### src/rtl/lzc_norm_pipe.sv
// lzc_norm_pipe: two-stage pipelined leading-zero counter and normaliser.
// Stage 1 registers the operand together with per-group all-zero flags and
// per-group leading-zero counts. Stage 2 picks the first non-zero group from
// the MSB side, forms the full count and shifts the operand left by it.
// Optional feature macro: LZC_NORM_LOD_EN adds mode_i (1 = count leading ones).
module lzc_norm_pipe #(
    parameter int  W     = 16,
    parameter int  G     = 4,
    localparam int CNT_W = $clog2(W + 1)
) (
    input  logic             clk,
    input  logic             rst,
    input  logic             valid_i,
    output logic             ready_o,
    input  logic [W-1:0]     data_i,
`ifdef LZC_NORM_LOD_EN
    input  logic             mode_i,
`endif
    output logic             valid_o,
    input  logic             ready_i,
    output logic [CNT_W-1:0] cnt_o,
    output logic [W-1:0]     norm_o,
    output logic             zero_o
);

    localparam int NG  = W / G;
    localparam int GCW = $clog2(G);

    // Group 0 (the MSB-side group) lives in bit NG-1 so stage 2 can scan by
    // shifting left and always looking at the top element.
    logic                     v1;
    logic [W-1:0]             d1;
    logic [NG-1:0]            zf1;
    logic [NG-1:0][GCW-1:0]   gc1;

    logic                     v2;
    logic [CNT_W-1:0]         cnt2;
    logic [W-1:0]             norm2;
    logic                     zero2;

    logic                     ld1;
    logic                     ld2;
    logic [W-1:0]             cnt_src;
    logic [NG-1:0]            zf_c;
    logic [NG-1:0][GCW-1:0]   gc_c;
    logic [CNT_W-1:0]         cnt_c;
    logic [W-1:0]             norm_c;
    logic                     zero_c;

    // Each stage loads when it is empty or its content leaves this cycle.
    assign ld2     = ~v2 | ready_i;
    assign ld1     = ~v1 | ld2;
    assign ready_o = ld1;

    assign valid_o = v2;
    assign cnt_o   = cnt2;
    assign norm_o  = norm2;
    assign zero_o  = zero2;

    // Counting operand: inverted for leading-ones mode, data path untouched.
`ifdef LZC_NORM_LOD_EN
    assign cnt_src = mode_i ? ~data_i : data_i;
`else
    assign cnt_src = data_i;
`endif

    for (genvar g = 0; g < NG; g++) begin : g_grp
        logic [G-1:0]   grp_bits;
        logic           zf_g;
        logic [GCW-1:0] gc_g;

        assign grp_bits = cnt_src[W-1-g*G -: G];

        // Per-group scan: count zeros from the group MSB until the first one.
        always_comb begin
            logic [G-1:0] t;
            // NOTE: every variable written here gets a default first, so no
            // path through the block leaves a value held (no latch inferred).
            t    = grp_bits;
            zf_g = 1'b1;
            gc_g = '0;
            for (int j = 0; j < G; j++) begin
                if (zf_g) begin
                    if (t[G-1]) zf_g = 1'b0;
                    else        gc_g = gc_g + GCW'(1);
                end
                t = t << 1;
            end
        end

        assign zf_c[NG-1-g] = zf_g;
        assign gc_c[NG-1-g] = gc_g;
    end

    // Stage 1 register: operand plus per-group partial results.
    always_ff @(posedge clk) begin
        // NOTE: sequential state uses non-blocking assignments so every
        // register samples pre-edge values regardless of evaluation order.
        if (rst) begin
            // NOTE: data registers are cleared as well as valid bits, so the
            // visible outputs are defined zeros straight out of reset.
            v1  <= 1'b0;
            d1  <= '0;
            zf1 <= '0;
            gc1 <= '0;
        end else if (ld1) begin
            v1 <= valid_i;
            if (valid_i) begin
                d1  <= data_i;
                zf1 <= zf_c;
                gc1 <= gc_c;
            end
        end
    end

    // Stage 2 combine: first non-zero group from the MSB side, then shift.
    always_comb begin
        logic [NG-1:0]          zf_t;
        logic [NG-1:0][GCW-1:0] gc_t;
        logic [CNT_W-1:0]       base;
        logic                   found;
        zf_t   = zf1;
        gc_t   = gc1;
        base   = '0;
        found  = 1'b0;
        cnt_c  = CNT_W'(W);
        zero_c = 1'b1;
        for (int k = 0; k < NG; k++) begin
            if (!found && !zf_t[NG-1]) begin
                cnt_c  = base + CNT_W'(gc_t[NG-1]);
                zero_c = 1'b0;
                found  = 1'b1;
            end
            base = base + CNT_W'(G);
            zf_t = zf_t << 1;
            gc_t = gc_t << GCW;
        end
        norm_c = d1 << cnt_c;
    end

    // Stage 2 register: final count, normalised operand and zero flag.
    always_ff @(posedge clk) begin
        if (rst) begin
            v2    <= 1'b0;
            cnt2  <= '0;
            norm2 <= '0;
            zero2 <= 1'b0;
        end else if (ld2) begin
            v2 <= v1;
            if (v1) begin
                cnt2  <= cnt_c;
                norm2 <= norm_c;
                zero2 <= zero_c;
            end
        end
    end

endmodule

### config.mk
export PLATFORM = asap7
export DESIGN_NAME = lzc_norm_pipe
export DESIGN_NICKNAME = d
export VERILOG_FILES = /design/src/rtl/lzc_norm_pipe.sv
export SDC_FILE = /design/constraint.sdc
export NUM_CORES = 1
export LEC_CHECK = 0
export BUFFER_PORTS_ARGS = -buffer_cell BUFx4_ASAP7_75t_R
export CORE_UTILIZATION = 42
export CORNER = WC
export DETAILED_ROUTE_END_ITERATION = 8
export PLACE_DENSITY = 0.62
export SETUP_SLACK_MARGIN = 2.0
export SLEW_MARGIN = 5
export SYNTH_ARGS = -nofsm -noshare
export SYNTH_HDL_FRONTEND = slang
export SYNTH_SLANG_ARGS = --single-unit
export TNS_END_PERCENT = 20
### constraint.sdc
# times in ps, capacitances in fF
create_clock -name clk -period 1350 [get_ports clk]
set_clock_uncertainty 20 [all_clocks]
set_input_delay 67.5 -clock clk [delete_from_list [all_inputs] [get_ports clk]]
set_output_delay 67.5 -clock clk [all_outputs]
set_load 1 [all_outputs]
=== After elaboration in Yosys (flattened, before gate mapping) ===
Cells that the tools add are included.
Widths: inputs -> output; s select.

* Register bits: 52
* Bits in latches: 0
* Bits in writable memories: 0
* Memory bits (read-only): 0
* Input bits: 20
* Output and inout bits: 24
* Logic and storage cells: 108
* Memories kept: 0

* Add/sub/neg operators: 15
* Multiply operators: 0
* Divide/modulo/power cells: 0
* Order comparisons: 0
* Eq/ne operators: 0
* Shift operators: 1
* Muxes and demuxes: 67
* Bitwise logic cells: 4
* Reduce and logical (&&, ||, !) cells: 10

{| class="wikitable"
|+ Operator list
! kind !! count
|-
| $mux 2 || 24
|-
| $mux 1 || 39
|-
| $add 2x1->2 const B || 12
|-
| $mux 5 || 4
|-
| $shl 16x5->16 || 1
|-
| $add 4x2->5 const A || 2
|-
| $logic_not 1->1 || 5
|-
| $add 3x2->4 const A || 1
|-
| $reduce_and 2->1 || 2
|-
| $logic_and 1x1->1 || 3
|-
| $not 1->1 || 2
|-
| $or 1x1->1 || 2
|}

=== Logic depth before layout (Yosys ltp) ===
* Depth in word-level cells: 10
* Depth in mapped cells: 11
* Gate-level depth less buffers: 7

=== Worst setup path after synthesis ===
Ideal clock, no wire load.

* Kind: register to register
* Start: register zf1[2]
* End: register norm2[8] (netlist: norm_o[8])
* Setup time: 29.9 ps
* Data arrival time: 470.4 ps
* Required time: 1,300.1 ps
* Setup slack: 829.7 ps
* Cell stages (with the launch flop): 10
* Path buffers: 2
* Clock period less this slack: 520.3 ps
* Cells stage by stage: DFFHQNx1 -> BUFx6f -> OR2x2 -> OA221x2 -> BUFx2 -> OA211x2 -> AO21x1 -> OA211x2 -> OR4x1 -> NAND3x1

* Cells in the longest elaborated chain, start to end: 10
* Elaborated cells between the ends (all ways): 12
* Those cells by class: shift (1); mux (5); reduce/logical (6)

{| class="wikitable"
|+ RTL lines
! element !! RTL line !! source
|-
| start, declared || 33 || <nowiki>logic [NG-1:0] zf1;</nowiki>
|-
| start signal, assigned || 110 || <nowiki>zf1 <= zf_c;</nowiki>
|-
| $logic_not 1->1 * || 129 || <nowiki>if (!found && !zf_t[NG-1]) begin</nowiki>
|-
| $logic_and 1x1->1 * || 129 ||
|-
| $mux 1 || 129 ||
|-
| $logic_not 1->1 || 129 ||
|-
| $logic_and 1x1->1 || 129 ||
|-
| $mux 1 || 129 ||
|-
| $logic_not 1->1 || 129 ||
|-
| $logic_and 1x1->1 || 129 ||
|-
| $mux 5 * || 129 ||
|-
| $shl 16x5->16 * || 138 || <nowiki>norm_c = d1 << cnt_c;</nowiki>
|-
| end signal, assigned || 152 || <nowiki>norm2 <= norm_c;</nowiki>
|-
| end, declared || 38 || <nowiki>logic [W-1:0] norm2;</nowiki>
|}

Mark *: on every way between the ends. The rest lies on a longest branch, timed or not.
A chain may end at the register's enable or synchronous reset.

=== Worst setup path in the final report ===
Same ends and word-level chain as after synthesis.

==> qor.txt <==
outcome: finished, final reports clean
final setup fails: 0
Max Cap Violations: 0
setup slack at placement: 723.3 ps
Clock Path Buffers: 2
total grt overflow: 0
Least-Margin Pin Slew: 253.4 ps
area grow syn2layout: 6.776%
crit path capture: norm_o[8]
Initial Utilization: 43.51%
f_max: 1565 MHz
type of the worst setup path: register to register
post-synthesis net count: 431
Reg2Reg Depth: 7
reg2reg end: norm_o[8]
hold_buf cts: 1
power density cells: 1497 mW/mm^2
Synthesis Warnings: 1
level count of the clock H-tree: 2
share of cells above drive strength 1: 36.76%
WL per Instance: 1.990 um
Crit. End Element: register
Mean Syn Cell Area: 0.1204 um^2
post-CTS setup buffers: 0
CTS resizes: 0
I/O pin count: 44
worst reg2reg setup slack: 711 ps
Yosys reg bits: 51
TritonRoute pass-1 iters: 4
R2R Path Start: zf1[2]
total power: 0.00007910 W
Largest stage delay, worst path: 132 ps
die width: 12.85 um
VDD IR max: 631.6 uV
CTS tree: built
GRT Total Usage: 7.421%
worst path arrival time: 683 ps
Core Box Area: 113.7 um^2
fin crit share: 47.34%
clk slew on worst S/H paths: 46 ps
sequential-to-total area share from yosys stat: 30.05%
global placement routability congestion: 0.5563
CTS Sinks: 51
IO Port Bufs: 43
die area: 165.2 um^2
Root Buffer: BUFx4
Post-DRT Antenna Nets: 0
vias in the first global route: 3214
# diodes: 0
setup slack after layout: 710.8 ps
Final Max Tran Viols: 0
Hold Worst Slack: 13.21 ps
Via density: 7.395
WP depth: 7
Worst Setup SP: zf1[2]
final critical-path required period: 639.2 ps
cells after synthesis: 411
HP Class: input port to register
DRC Markers: 0
Crit path max-delay family: simple AND/OR/NAND/NOR gates
worst-skew pair later-pin latency: 87 ps
Yosys cell types: 29
DP HPWL: 740.5 um
Lkg Pwr: 647.5 nW
1st-iter DRT viols: 95
NumNets Final: 427
WP buf/inv: 1
Worst slew margin: 20.82%
first-pass GRT wire length: 1598 um
RSZ-0062 raised after global routing: false
critical-path maximum fanout: 18
CP Data Required Time: 1394 ps
crit start category: register
critical path cell sequence: INVx1 > AND3x1 > OAI21x1 > NAND2x1 > OA211x2 > OR4x1 > NAND3x1
largest net degree at the start of global routing: 43
WL final: 967 um
slowest CP cell: DFFHQNx1
synthesized cell area: 49.49 um^2
Hold Violations, Final: 0
CTS Buf Count: 5
Die Y: 12.85 um
setup TNS: 0 ps
row count: 39
Vias: 3594
[synth_stat cells (all sizes together)]
cell type / n / share of area [%]
BUF: 58 / 8.9
DFFHQN: 51 / 30
INV: 43 / 3.8
OA211: 43 / 10
NAND2: 31 / 5.5
AND2: 24 / 4.2
AO21: 21 / 3.7
NOR2: 20 / 3.5
OA21: 20 / 4.1
OR3: 15 / 2.7
AO221: 14 / 4.1
AOI21: 9 / 2.1
OAI22: 9 / 2.7
AOI211: 8 / 2.8
OR5: 8 / 1.9
OR4: 6 / 1.2
OAI21: 5 / 1.2
AND3: 4 / 0.71
OR2: 4 / 0.71
AND4: 3 / 0.62
AO211: 3 / 1.4
AOI22: 3 / 0.88
NOR3: 3 / 0.97
AO32: 2 / 0.47
NAND3: 2 / 0.65
AOI221: 1 / 0.41
OA221: 1 / 0.47
[placed cells by master (no fill, tap or decap), types with 3 or more instances in the layout]
master / netlist / final
AND4x1: 3 / 3
AO221x1: 14 / 14
AOI21x1: 9 / 9
INVx1: 43 / 43
OAI22x1: 9 / 9
BUFx2: 53 / 4
BUFx4: 0 / 48
AND2x2: 24 / 24
AO211x2: 3 / 3
OA21x2: 20 / 20
AND3x1: 4 / 4
OR5x1: 8 / 8
DFFHQNx1: 51 / 51
OR3x1: 15 / 15
OR4x1: 6 / 6
OA211x2: 43 / 43
NOR2x1: 20 / 20
AOI22x1: 3 / 3
AO21x1: 21 / 21
OR2x2: 4 / 4
OAI21x1: 5 / 5
NAND2x1: 31 / 31
NOR3x1: 3 / 3
AOI211x1: 8 / 8
[metal layers]
layer	part of all wire [%]	wire [um]	global-route usage, %
M2	44	428	18.51
M4	6.6	64	2.078
M6	0	0	0
M5	2.3	22	1.871
M7	0	0	0
M3	47	451	13.81
[state kept, by name (all words and copies together) (netlist names)]
register	cells
zf1	4
norm_o	16
v1	1
gc1	8
cnt_o	5
valid_o	1
d1	16
[kinds of logic (layout without fill, tap and decap cells)]
| kind of cell | after synthesis | in the layout | synth area share, % |
|---|---|---|---|
| AOI/OAI and AO/OA | 139 | 139 | 34.53 |
| and+or+nand+nor | 120 | 120 | 22.69 |
| buffers and inverters | 101 | 98 | 12.73 |
| DFF | 51 | 51 | 30.05 |
[worst min-delay path by stage]
stage	from	endpoint	cells after the start
floorplan	valid_i	v1	2
global placement	norm_o[8]	norm_o[8]	2
detailed placement	norm_o[8]	norm_o[8]	2
CTS	rst	v1	2
global route	rst	v1	2
finish	rst	v1	2
[per-stage QoR]
stage	area (um^2)	utilization (%)	cells
finish	52.84	46.46	486
floorplan	49.48	-	411
CTS	52.84	46.46	486
global placement	51.95	45.68	477
global route	52.84	46.46	486
detailed placement	51.95	45.68	477
[cell type report]
cell class,count,area [um^2]
inverter,43,1.881
tap,78,2.274
timing repair buffer,47,4.680
fill,633,60.89
clock buffer,6,0.6269
multi-input combinational,259,28.31
clock inverter,2,0.1895
sequential,51,14.87
[where the power goes]
group / switching, W / internal, W
Combinational: 0.00000980 / 0.0000105
Clock: 0.0000119 / 0.00000704
Sequential: 0.00000184 / 0.0000375
Total: 0.0000235 / 0.0000550
[worst reg2reg max path: cells and delay by family (launching register included)]
family	cells	stage delay, ps
and+or+nand+nor	4	238
AOI/OAI and AO/OA	2	188
DFF	1	132
buffers and inverters	1	38
No activity file was read; power rests on OpenSTA's default activity.
